`config.mk`:
```
export PLATFORM = asap7
export DESIGN_NAME = posit_unpack_pipe
export DESIGN_NICKNAME = d
export VERILOG_FILES = /design/src/rtl/posit_pkg.sv /design/src/rtl/posit_run_count.sv /design/src/rtl/posit_unpack_pipe.sv
export SDC_FILE = /design/constraint.sdc
export NUM_CORES = 1
export LEC_CHECK = 0
export BUFFER_PORTS_ARGS = -buffer_cell BUFx4_ASAP7_75t_R
export CAP_MARGIN = 25
export CORE_UTILIZATION = 45
export CORNER = BC
export CTS_CLUSTER_SIZE = 24
export DETAILED_ROUTE_END_ITERATION = 8
export PLACE_DENSITY = 0.72
export SLEW_MARGIN = 5
export SYNTH_ARGS = -nofsm -noshare
export SYNTH_HDL_FRONTEND = slang
export SYNTH_SLANG_ARGS = --single-unit
```
`constraint.sdc`:
```
# times in ps, capacitances in fF
create_clock -name clk -period 510 [get_ports clk]
set_clock_uncertainty 20 [all_clocks]
set_input_delay 153 -clock clk [delete_from_list [all_inputs] [get_ports clk]]
set_output_delay 153 -clock clk [all_outputs]
set_load 1 [all_outputs]
```
`src/rtl/posit_pkg.sv`:
```
// Shared posit constants and helpers used by the unpacker and the packer.
package posit_pkg;

  localparam int POSIT_MAX_N = 64;

  localparam logic [POSIT_MAX_N-1:0] POSIT_ZERO = '0;

  // NaR is a lone sign bit: 1 followed by n-1 zeros.
  function automatic logic [POSIT_MAX_N-1:0] POSIT_NAR(input int n);
    return {{(POSIT_MAX_N-1){1'b0}}, 1'b1} << (n - 1);
  endfunction

  function automatic int posit_regime_w(input int n);
    return $clog2(n) + 1;
  endfunction

endpackage

```
`src/rtl/posit_run_count.sv`:
```
// Leading-run counter over the N-1 bits below the posit sign: run length of bits equal to the first one.
module posit_run_count #(
  parameter int N = 16,
  localparam int CW = $clog2(N)
) (
  input  logic [N-2:0]  i_bits,
  output logic          o_lead,
  output logic [CW-1:0] o_run
);

  logic w_stop;

  always_comb begin
    o_lead = i_bits[N-2];
    o_run  = '0;
    w_stop = 1'b0;
    for (int i = N - 2; i >= 0; i--) begin
      if (!w_stop) begin
        if (i_bits[i] == o_lead) o_run = CW'(o_run + 1'b1);
        else                     w_stop = 1'b1;
      end
    end
  end

endmodule

```
`src/rtl/posit_unpack_pipe.sv`:
```
// Two-stage posit decoder with valid/ready on both sides.
// Optional out_scale port (k*2^ES + exp) when POSIT_UNPACK_SCALE_EN is defined.
module posit_unpack_pipe
  import posit_pkg::*;
#(
  parameter int N  = 16,
  parameter int ES = 3,
  localparam int RW = posit_regime_w(N),
  localparam int EW = (ES > 0) ? ES : 1
) (
  input  logic                 clk,
  input  logic                 rst,
  input  logic                 in_valid,
  output logic                 in_ready,
  input  logic [N-1:0]         in_data,
  output logic                 out_valid,
  input  logic                 out_ready,
  output logic                 out_sign,
  output logic signed [RW-1:0] out_regime,
  output logic [EW-1:0]        out_exp,
  output logic [N-1:0]         out_frac,
  output logic                 out_zero,
  output logic                 out_nar
`ifdef POSIT_UNPACK_SCALE_EN
  ,
  output logic signed [RW+ES-1:0] out_scale
`endif
);

  localparam int CW = $clog2(N);
  localparam logic [POSIT_MAX_N-1:0] NAR_FULL  = POSIT_NAR(N);
  localparam logic [N-1:0]           NAR       = NAR_FULL[N-1:0];
  localparam logic [N-1:0]           ZERO      = POSIT_ZERO[N-1:0];

  logic                 w_s1_adv, w_s2_adv;
  logic                 r_vld_p1, r_vld_p2;
  logic                 r_sign_p1, r_zero_p1, r_nar_p1;
  logic [N-1:0]         r_abs_p1;
  logic                 r_sign_p2, r_zero_p2, r_nar_p2;
  logic signed [RW-1:0] r_k_p2;
  logic [EW-1:0]        r_exp_p2;
  logic [N-1:0]         r_frac_p2;

  assign w_s2_adv = !r_vld_p2 || out_ready;
  assign w_s1_adv = !r_vld_p1 || w_s2_adv;
  assign in_ready = w_s1_adv;

  // ---- stage 1: sign, magnitude, special-value flags
  logic         w_sign;
  logic [N-1:0] w_abs;

  assign w_sign = in_data[N-1];
  assign w_abs  = w_sign ? (~in_data + 1'b1) : in_data;

  always_ff @(posedge clk) begin
    if (rst)           r_vld_p1 <= 1'b0;
    else if (w_s1_adv) r_vld_p1 <= in_valid;
  end

  always_ff @(posedge clk) begin
    if (w_s1_adv && in_valid) begin
      r_sign_p1 <= w_sign;
      r_abs_p1  <= w_abs;
      r_zero_p1 <= (in_data == ZERO);
      r_nar_p1  <= (in_data == NAR);
    end
  end

  // ---- stage 2: regime run, exponent and fraction extraction
  logic                 w_lead;
  logic [CW-1:0]        w_run;
  logic signed [RW-1:0] w_runs, w_k;
  logic [RW-1:0]        w_shamt;
  logic [N-2:0]         w_rest, w_frac_body;
  logic [EW-1:0]        w_exp;
  logic [N-1:0]         w_frac;

  posit_run_count #(.N(N)) u_run (
    .i_bits (r_abs_p1[N-2:0]),
    .o_lead (w_lead),
    .o_run  (w_run)
  );

  assign w_runs  = signed'({1'b0, w_run});
  assign w_k     = w_lead ? (w_runs - RW'(1)) : (RW'(0) - w_runs);
  // Skipping run plus terminator; a shift of N-1 or more empties the word, which zero-pads exp and frac.
  assign w_shamt = RW'(w_run) + RW'(1);
  assign w_rest  = r_abs_p1[N-2:0] << w_shamt;

  generate
    if (ES > 0) begin : g_exp
      assign w_exp = w_rest[N-2 -: EW];
    end else begin : g_noexp
      assign w_exp = '0;
    end
  endgenerate

  assign w_frac_body = w_rest << ES;
  assign w_frac      = {w_frac_body, 1'b0};

  always_ff @(posedge clk) begin
    if (rst) begin
      r_vld_p2  <= 1'b0;
      r_sign_p2 <= 1'b0;
      r_zero_p2 <= 1'b0;
      r_nar_p2  <= 1'b0;
      r_k_p2    <= '0;
      r_exp_p2  <= '0;
      r_frac_p2 <= '0;
    end else if (w_s2_adv) begin
      r_vld_p2 <= r_vld_p1;
      if (r_vld_p1) begin
        r_sign_p2 <= r_sign_p1;
        r_zero_p2 <= r_zero_p1;
        r_nar_p2  <= r_nar_p1;
        if (r_zero_p1 || r_nar_p1) begin
          r_k_p2    <= '0;
          r_exp_p2  <= '0;
          r_frac_p2 <= '0;
        end else begin
          r_k_p2    <= w_k;
          r_exp_p2  <= w_exp;
          r_frac_p2 <= w_frac;
        end
      end
    end
  end

`ifdef POSIT_UNPACK_SCALE_EN
  logic signed [RW+ES-1:0] w_scale;
  logic signed [RW+ES-1:0] r_scale_p2;

  // exp < 2^ES, so k*2^ES + exp is just the concatenation {k, exp}.
  generate
    if (ES > 0) begin : g_scale
      assign w_scale = signed'({w_k, w_exp});
    end else begin : g_scale0
      assign w_scale = w_k;
    end
  endgenerate

  always_ff @(posedge clk) begin
    if (rst) r_scale_p2 <= '0;
    else if (w_s2_adv && r_vld_p1)
      r_scale_p2 <= (r_zero_p1 || r_nar_p1) ? '0 : w_scale;
  end

  assign out_scale = r_scale_p2;
`endif

  assign out_valid  = r_vld_p2;
  assign out_sign   = r_sign_p2;
  assign out_regime = r_k_p2;
  assign out_exp    = r_exp_p2;
  assign out_frac   = r_frac_p2;
  assign out_zero   = r_zero_p2;
  assign out_nar    = r_nar_p2;

endmodule

```
==> impl_metrics.toml, run 1 <==
[logic_synthesis]
ys_seq_elements = 41
yosysUniqueCellTypes = 38
synth_area_leader_cell = "DFFHQNx1_ASAP7_75t_R"
synth_top_cells_by_area = "DFFHQNx1_ASAP7_75t_R (25%), OA21x2_ASAP7_75t_R (8.9%), AO21x1_ASAP7_75t_R (5.6%)"
avgSynthCellArea_sq_um = 0.1184
syn-cell-area_sq_um = 47.12
synthesis.yosys.warnings = 1
number_of_standard_cells_after_synthesis = 398
synth_top_area_share_pct = 25.37
yosysSeqAreaShare_pct = 25.37

[cts]
ctsRootBufferMaster = "BUFx2_ASAP7_75t_R"
post-cts-setup-buffer-count = 0
clock_buffers_created_by_tritoncts = 5
post_cts_resized = 0
cts-htree-levels = 2
tritoncts_sinks = 41
cts.clk_slew.worst_paths_ps = 28
clockBufferDepth = 2
tritoncts = "done"
insertion_delay_ps = 41
cts_hold_buf = 0

[timing]
finalHoldViolCount = 0
rsz_0062_raised_after_global_routing = "false"
max_freq_mhz = 2435
final.hold.worst_slack_ps = 16.15
worst_slew_margin_rel_pct = 64.18
setup_total_negative_slack_ps = 0
timing.final.crit_period_ps = 410.7
total_of_endpoints_with_negative_setup_slack_in_the_final_report = 0
timing.final.ws_setup_ps = 99.29
worst_slew_pin_slew_ps = 114.6
slew_violations = 0
finalCritPeriodShare_pct = 80.53

[pwr]
power.switching_fraction_pct = 36.94
seqPwrFrac_pct = 35.0
power_leakage_nw = 32.49
p_int_mw = 0.2928
irDropWorstVdd_mv = 2.981
pwr-share-comb_pct = 52.3
pwr_density_cell_nw_per_um2 = 9013
fin_total_pwr_mw = 0.4644
share_clk_of_total_power_pct = 12.7
power.net_switching_mw = 0.1715

[detailed_routing]
drt_first_iter_violations = 63
post_drt_wl_per_cell_um = 1.757
dr.pass1.iters = 3
route.final.wire_length_um = 866
routed-via-count = 3474
total_length_of_routed_m3_wires_um = 433
wirelength_m2_um = 344
route.m4.wl_um = 64
detail_route.vias_per_cell = 7.047
detail_route.drc_violations = 0
ant_nets = 0

[cells_and_area]
layout-drive-gt1-share_pct = 39.38
syn_to_final_growth_pct = 9.343
antennaDiodeCount = 0
layout.nets = 439
layout.core_utilization_pct = 50.54

[global_routing]
first_global_vias = 3222
globalRoute.totalOverflow = 0
grt_max_degree = 24
grt_first_pass_wirelength_um = 1428
grt_util_all_layers_pct = 7.090

[placement]
port-buffer-count = 42
gp_congestion = 0.5897
preCtsSetupSlack_ps = 57.44
dp_hpwl_um = 694.3

[setup_path]
critPathMostFrequentCell = "OR3x1_ASAP7_75t_R"
worst_r2r_path_depth = 11
cp.depth = 11
end_kind = "flip-flop"
critPathBufInv = 1
worst-path-max-fanout = 5
start_kind = "primary input"
worstPathCellList = "BUFx4 > OR4x1 > OR2x2 > OR3x1 > OR2x2 > OR3x1 > OR3x1 > OR3x1 > OR2x2 > OR3x1 > OAI21x1"
delay_of_the_slowest_critical_path_stage_ps = 32
slowest_stage = "OR4x1_ASAP7_75t_R"
worstPathRequired_ps = 519
cp_data_arrival_time_ps = 420
critPathTopFamily = "simple AND/OR/NAND/NOR gates"
criticalPathCategory = "in2reg"

[run_status]
run_status = "complete, no violations"

[die]
die_h_um = 12.23
num_rows = 37
fp.coreArea_sq_um = 102.0
fp.dieArea_sq_um = 149.6
floorplan.initialDensity_pct = 46.22
die_x_um = 12.23
ioPinCount = 49

[min_path]
holdPathStages = 1
hold_class = "reg2reg"

[run]
cap_violations = 0
==> layout make-up <==
cell class                 instances  area (sq um)
tap                               74         2.158
sequential                        41         11.96
timing repair buffer              44         4.461
clock buffer                       6        0.4374
clock inverter                     1        0.1021
inverter                          37         1.618
fill                             538         50.43
tie                                6        0.2624
multi-input combinational        284         30.53
==> per-layer routing <==
metal | vias up | track usage [%] | part of all wire [%]
M7 | - | 0 | 0
M6 | 0 | 0 | 0
M5 | 0 | 1.575 | 2.5
M4 | 28 | 2.433 | 7.4
M3 | 158 | 14.74 | 50
M2 | 1869 | 15.59 | 40
M1 | 1419 | - | -
==> sequential cells by signal, indices dropped and copies added (netlist names) <==
signal	cells
r_abs_p1	15
out_zero	1
r_zero_p1	1
out_exp	3
out_valid	1
r_sign_p1	1
out_sign	1
out_nar	1
out_frac	10
r_vld_p1	1
out_regime	5
r_nar_p1	1
==> synthesized netlist by cell type, drive strengths merged <==
library cell	instances
OA21	41
XOR2	4
AO21	30
OR2	12
AO221	2
AND3	12
AND5	1
TIELO	1
AOI21	14
AND4	6
OA211	17
AO31	2
OR4	10
NAND3	2
AO32	4
AND2	20
AOI221	1
OA222	1
INV	37
AOI22	1
DFFHQN	41
NOR3	1
OR3	25
NAND2	25
OAI21	11
OAI22	13
NOR2	14
AOI211	2
XNOR2	13
BUF	35
==> cell usage in the layout, fill, tap and decap left out, drive strengths merged <==
| cell type | count |
|---|---|
| AO31 | 2 |
| AOI221 | 1 |
| NAND3 | 2 |
| AOI21 | 14 |
| NOR3 | 1 |
| OA222 | 1 |
| AOI211 | 2 |
| XNOR2 | 13 |
| OAI22 | 13 |
| OA211 | 17 |
| AO32 | 4 |
| OA21 | 41 |
| AO21 | 30 |
| BUF | 50 |
| OR3 | 25 |
| DFFHQN | 41 |
| AND2 | 20 |
| NOR2 | 14 |
| INV | 38 |
| AND5 | 1 |
| AOI22 | 1 |
| OR4 | 10 |
| AND4 | 6 |
| TIELO | 6 |
| XOR2 | 4 |
| OAI21 | 11 |
| AO221 | 2 |
| AND3 | 12 |
| OR2 | 12 |
| NAND2 | 25 |
==> path summary, 6_finish.rpt <==
kind	startpoint	to	slack [ps]
worst max-delay path	in_data[1]	r_zero_p1	99
worst min-delay path	out_exp[0]	out_exp[0]	16
worst max register to register	r_abs_p1[14]	out_exp[2]	111
worst min register to register	out_exp[0]	out_exp[0]	16
==> through the flow <==
| stage | instance area [sq um] | cells |
|---|---|---|
| after floorplan | 47.34 | 403 |
| after global placement | 50.99 | 486 |
| after detailed placement | 50.99 | 486 |
| after CTS | 51.53 | 493 |
| after global routing | 51.53 | 493 |
| final | 51.53 | 493 |
==> cell families (layout without fill, tap and decap cells) <==
group / Yosys count / count (layout) / synth area share (%)
buf+inv: 72 / 88 / 9.746
simple gates: 128 / 128 / 25.59
compound gates: 139 / 139 / 33.35
flops: 41 / 41 / 25.37
other cells: 1 / 6 / 0.09282
xor+xnor: 17 / 17 / 5.848
==> power groups by stage <==
stage | clock network, mW | registers, mW | logic (mW)
floorplan | 0 | 0.156 | 0.229
global placement | 0 | 0.167 | 0.241
detailed placement | 0 | 0.167 | 0.242
CTS | 0.0593 | 0.162 | 0.242
global route | 0.0622 | 0.164 | 0.252
finish | 0.0591 | 0.163 | 0.243
(Power assumes the default switching activity.)
==> inputs of run 2 (changes only) <==
==> constraint.sdc (replaced) <==
# times in ps, capacitances in fF
create_clock -name clk -period 420 [get_ports clk]
set_clock_uncertainty 20 [all_clocks]
set_input_delay 126 -clock clk [delete_from_list [all_inputs] [get_ports clk]]
set_output_delay 126 -clock clk [all_outputs]
set_load 1 [all_outputs]
==> run 2 against run 1 <==
Clock power is 42% higher. Combinational power is 23% higher. Register-to-register slack worse by 72 ps. Sequential power is 21% higher. Routed wire length is 0.35% lower. Final cell count is 1.0% higher. Cell area is 1.0% higher. Clock-buffer cell count is 1 higher. Critical endpoint is now out_exp[1]. Power is 25% higher. Utilization is 0.51 points higher. Setup slack worse by 60 ps.
==> impl_metrics.toml, run 2 (synthesis gave the netlist of run 1 again) <==
[detailed_routing]
total_length_of_routed_m3_wires_um = 437
wirelength_m2_um = 338
post_drt_wl_per_cell_um = 1.733
detail_route.drc_violations = 0
drt_first_iter_violations = 93
dr.pass1.iters = 4
ant_nets = 0
route.final.wire_length_um = 863
routed-via-count = 3484
maxUsedRoutingLayer = "M5"
route.m4.wl_um = 62
detail_route.vias_per_cell = 6.996

[timing]
worst_slew_margin_rel_pct = 72.87
timing.final.ws_setup_ps = 38.94
max_freq_mhz = 2624
finalHoldViolCount = 0
worst_slew_pin_slew_ps = 86.82
slew_violations = 0
rsz_0062_raised_after_global_routing = "false"
finalCritPeriodShare_pct = 90.73
total_of_endpoints_with_negative_setup_slack_in_the_final_report = 0
timing.final.crit_period_ps = 381.1
setup_total_negative_slack_ps = 0

[cells_and_area]
final_cell_mix = "BUFx4_ASAP7_75t_R (42), OA21x2_ASAP7_75t_R (41), DFFHQNx1_ASAP7_75t_R (41)"
multi_input_comb_area_sq_um = 30.53
syn_to_final_growth_pct = 10.46
largest-register = "r_abs_p1"
layout-drive-gt1-share_pct = 40.09
layout.nets = 443
mostFrequentLayoutCell = "BUFx4_ASAP7_75t_R"
layout.core_utilization_pct = 51.05
largest_reg_flops = 15
register_area_sq_um = 11.96
antennaDiodeCount = 0
fill_cells = 553

[setup_path]
worst_setup_path_startpoint = "r_abs_p1[14]"
critPathBufInv = 2
slowest_stage = "DFFHQNx1_ASAP7_75t_R"
worst_r2r_path_depth = 12
criticalPathCategory = "reg2reg"
critPathTopFamily = "simple AND/OR/NAND/NOR gates"
rrSetupSlack_ps = 39
critical_path.reg2reg.endpoint = "out_exp[1]"
worstPathRequired_ps = 431
timing.critical_path.to = "out_exp[1]"
worstPathCellList = "BUFx3 > BUFx3 > OR2x2 > NOR2x1 > AO21x1 > NAND2x2 > AND3x2 > XNOR2x2 > OR3x1 > OA21x2 > AO21x1 > AOI221x1"
worst-path-max-fanout = 23
r2r_start = "r_abs_p1[14]"
delay_of_the_slowest_critical_path_stage_ps = 76
start_kind = "flip-flop"
end_kind = "flip-flop"
cp_data_arrival_time_ps = 392
cp.depth = 12

[die]
num_rows = 37
ioPinCount = 49
floorplan.initialDensity_pct = 46.22
fp.dieArea_sq_um = 149.6
fp.coreArea_sq_um = 102.0
die_h_um = 12.23
die_x_um = 12.23

[cts]
insertion_delay_ps = 41
tritoncts = "done"
clockBufferDepth = 2
cts_hold_buf = 0
post-cts-setup-buffer-count = 0
tritoncts_sinks = 41
cts.clk_slew.worst_paths_ps = 31
ctsRootBufferMaster = "BUFx2_ASAP7_75t_R"
cts-htree-levels = 2
post_cts_resized = 0
clock_buffers_created_by_tritoncts = 5

[pwr]
fin_total_pwr_mw = 0.5787
power_leakage_nw = 33.07
irDropWorstVdd_mv = 4.684
pwr_density_cell_nw_per_um2 = 11120

[run_status]
run_status = "complete, no violations"

[global_routing]
grt_first_pass_wirelength_um = 1446
globalRoute.totalOverflow = 0
grt_max_degree = 24
grt_util_all_layers_pct = 7.209
first_global_vias = 3261

[placement]
gp_congestion = 0.5857
port-buffer-count = 42
dp_hpwl_um = 698
preCtsSetupSlack_ps = 6.522

[run]
cap_violations = 0

[min_path]
hold_class = "reg2reg"
[run 2: power by group]
part           internal [mW]  switching (mW)  leakage [nW]
logic                  0.165           0.134          26.2
registers              0.172          0.0250          6.43
clock network         0.0301          0.0538         0.489
total                  0.366           0.212          33.1
[run 2: area by class of cell]
type | count | share of cell area [%]
Timing Repair Buffer | 48 | 9.244
Clock inverter | 1 | 0.2241
Sequential cell | 41 | 22.97
Inverter | 37 | 3.109
Tie cell | 6 | 0.5042
Tap cell | 74 | 4.146
Clock buffer | 7 | 1.148
Multi-Input combinational cell | 284 | 58.66
[run 2: per-layer routing]
layer	vias up	GRT usage, %
M1	1428	-
M2	1870	16.00
M3	153	15.05
M4	33	2.165
M5	0	1.658
M6	0	0
M7	-	0
[run 2: worst min path at each step]
| stage | startpoint | to | slack, ps | cells after the start |
|---|---|---|---|---|
| 2_1_floorplan | out_frac[12] | out_frac[12] | 14 | 1 |
| 3_3_place_gp | out_frac[12] | out_frac[12] | 15 | 1 |
| 3_5_place_dp | out_frac[12] | out_frac[12] | 15 | 1 |
| 4_1_cts | out_frac[12] | out_frac[12] | 17 | 1 |
| 5_1_grt | out_exp[0] | out_exp[0] | 18 | 1 |
| 6_report | out_frac[12] | out_frac[12] | 16 | 1 |
[run 2: through the flow]
step                instance area, sq um  hold WS (ps)  cells
floorplan                          47.34         14.42    403
global placement                   51.34         15.31    490
detailed placement                 51.34         15.46    490
CTS                                52.05         16.57    498
global route                       52.05         18.03    498
finish                             52.05         16.47    498
==> inputs of run 3 (changes only) <==
--- a/config.mk
+++ b/config.mk
@@ -12,6 +12,7 @@
 export CTS_CLUSTER_SIZE = 24
 export DETAILED_ROUTE_END_ITERATION = 8
 export PLACE_DENSITY = 0.72
+export RECOVER_POWER = 50
 export SLEW_MARGIN = 5
 export SYNTH_ARGS = -nofsm -noshare
 export SYNTH_HDL_FRONTEND = slang
==> run 3 against run 2 <==
Setup slack got worse by 7.7 ps. Global-route usage unchanged. Critical path type unchanged. Sequential cell count stayed put. Register-to-register slack got worse by 8 ps. Critical endpoint unchanged. Power is 0.22% lower.
==> impl_metrics.toml, run 3 (synthesis gave the netlist of run 1 again) <==
[detailed_routing]
detail_route.vias_per_cell = 6.934
route.m4.wl_um = 63
ant_nets = 0
detail_route.drc_violations = 0
route.final.wire_length_um = 857
drt_first_iter_violations = 81
routed-via-count = 3453
total_length_of_routed_m3_wires_um = 431
post_drt_wl_per_cell_um = 1.721
wirelength_m2_um = 337
dr.pass1.iters = 4

[setup_path]
critPathTopFamily = "simple AND/OR/NAND/NOR gates"
timing.critical_path.to = "out_exp[1]"
slowest_stage = "DFFHQNx1_ASAP7_75t_R"
worstPathCellList = "AND3x1 > AO32x1 > AND2x2 > AOI22x1 > AND3x2 > XNOR2x2 > OR3x1 > OA21x2 > AO21x1 > AOI221x1"
criticalPathCategory = "reg2reg"
worstPathRequired_ps = 430
cp.depth = 10
worst_setup_path_startpoint = "r_abs_p1[14]"
delay_of_the_slowest_critical_path_stage_ps = 74
worst-path-max-fanout = 23
cp_data_arrival_time_ps = 399
start_kind = "flip-flop"
worst_r2r_path_depth = 10
critical_path.reg2reg.endpoint = "out_exp[1]"
rrSetupSlack_ps = 31
end_kind = "flip-flop"
critPathBufInv = 0
r2r_start = "r_abs_p1[14]"

[timing]
finalCritPeriodShare_pct = 92.56
worst_slew_margin_rel_pct = 72.44
rsz_0062_raised_after_global_routing = "false"
timing.final.crit_period_ps = 388.7
finalHoldViolCount = 0
total_of_endpoints_with_negative_setup_slack_in_the_final_report = 0
slew_violations = 0
max_freq_mhz = 2572
setup_total_negative_slack_ps = 0
worst_slew_pin_slew_ps = 88.20

[die]
floorplan.initialDensity_pct = 46.22
fp.coreArea_sq_um = 102.0
num_rows = 37
fp.dieArea_sq_um = 149.6
ioPinCount = 49
die_h_um = 12.23
die_x_um = 12.23

[global_routing]
grt_max_degree = 24
grt_util_all_layers_pct = 7.209
globalRoute.totalOverflow = 0
first_global_vias = 3261
grt_first_pass_wirelength_um = 1446

[pwr]
irDropWorstVdd_mv = 4.675
power_leakage_nw = 32.94
fin_total_pwr_mw = 0.5774
pwr_density_cell_nw_per_um2 = 11120

[cells_and_area]
largest_reg_flops = 15
largest-register = "r_abs_p1"
antennaDiodeCount = 0
final_cell_mix = "OA21x2_ASAP7_75t_R (41), BUFx4_ASAP7_75t_R (41), DFFHQNx1_ASAP7_75t_R (41)"
layout.core_utilization_pct = 50.95
syn_to_final_growth_pct = 10.24
layout-drive-gt1-share_pct = 40.09
layout.nets = 443

[cts]
cts-htree-levels = 2
clockBufferDepth = 2
clock_buffers_created_by_tritoncts = 5
tritoncts = "done"
cts.clk_slew.worst_paths_ps = 30
tritoncts_sinks = 41
cts_hold_buf = 0
ctsRootBufferMaster = "BUFx2_ASAP7_75t_R"
post-cts-setup-buffer-count = 0
post_cts_resized = 0
insertion_delay_ps = 41

[placement]
dp_hpwl_um = 698
gp_congestion = 0.5857
port-buffer-count = 42

[min_path]
hold_class = "reg2reg"

[run]
cap_violations = 0

[run_status]
run_status = "complete, no violations"
run 3: how the worst min path moves through the flow:
stage | from | to | slack, ps | depth (start not counted)
floorplan | out_frac[12] | out_frac[12] | 14 | 1
detailed placement | out_frac[12] | out_frac[12] | 15 | 1
global route | out_exp[0] | out_exp[0] | 18 | 1
finish | out_frac[12] | out_frac[12] | 16 | 1
CTS | out_frac[12] | out_frac[12] | 17 | 1
global placement | out_frac[12] | out_frac[12] | 15 | 1
run 3: worst register-to-register path, stage by stage, from the launching register on:
cell and delay (ps):
DFFHQNx1_ASAP7_75t_R 74, AND3x1_ASAP7_75t_R 28, AO32x1_ASAP7_75t_R 34, AND2x2_ASAP7_75t_R 38, AOI22x1_ASAP7_75t_R 28, AND3x2_ASAP7_75t_R 50
XNOR2x2_ASAP7_75t_R 41, OR3x1_ASAP7_75t_R 23, OA21x2_ASAP7_75t_R 16, AO21x1_ASAP7_75t_R 16, AOI221x1_ASAP7_75t_R 11
run 3: final cells by class:
type                    instances  area, sq um
inverters                      37        1.618
well taps                      74        2.158
repair buffers                 48        4.768
clock buffers                   7       0.5978
flip-flops and latches         41        11.96
tie cells                       6       0.2624
fillers                       556        50.01
multi-input cells             284        30.47
clock inverters                 1       0.1166
run 3: through the flow:
| step | area (sq um) | hold slack [ps] | cells | setup slack, ps |
|---|---|---|---|---|
| global placement | 51.34 | 15.31 | 490 | 10.06 |
| CTS | 52.05 | 16.57 | 498 | 41.27 |
| finish | 51.95 | 16.39 | 498 | 31.26 |
| floorplan | 47.34 | 14.42 | 403 | 25.23 |
| detailed placement | 51.34 | 15.46 | 490 | 6.522 |
| global route | 51.95 | 18.03 | 498 | 20.68 |
run 3: metal layers:
layer	track usage [%]	vias up	share of wire (%)
M4	2.165	32	7.4
M1	-	1428	-
M2	16.00	1836	39
M6	0	0	0
M7	0	-	0
M3	15.05	157	50
M5	1.658	0	2.9
run 3: report_power, final:
part | switching, mW | internal (mW) | total (mW)
clock network | 0.0534 | 0.0300 | 0.0835
registers | 0.0249 | 0.172 | 0.197
logic | 0.133 | 0.164 | 0.297
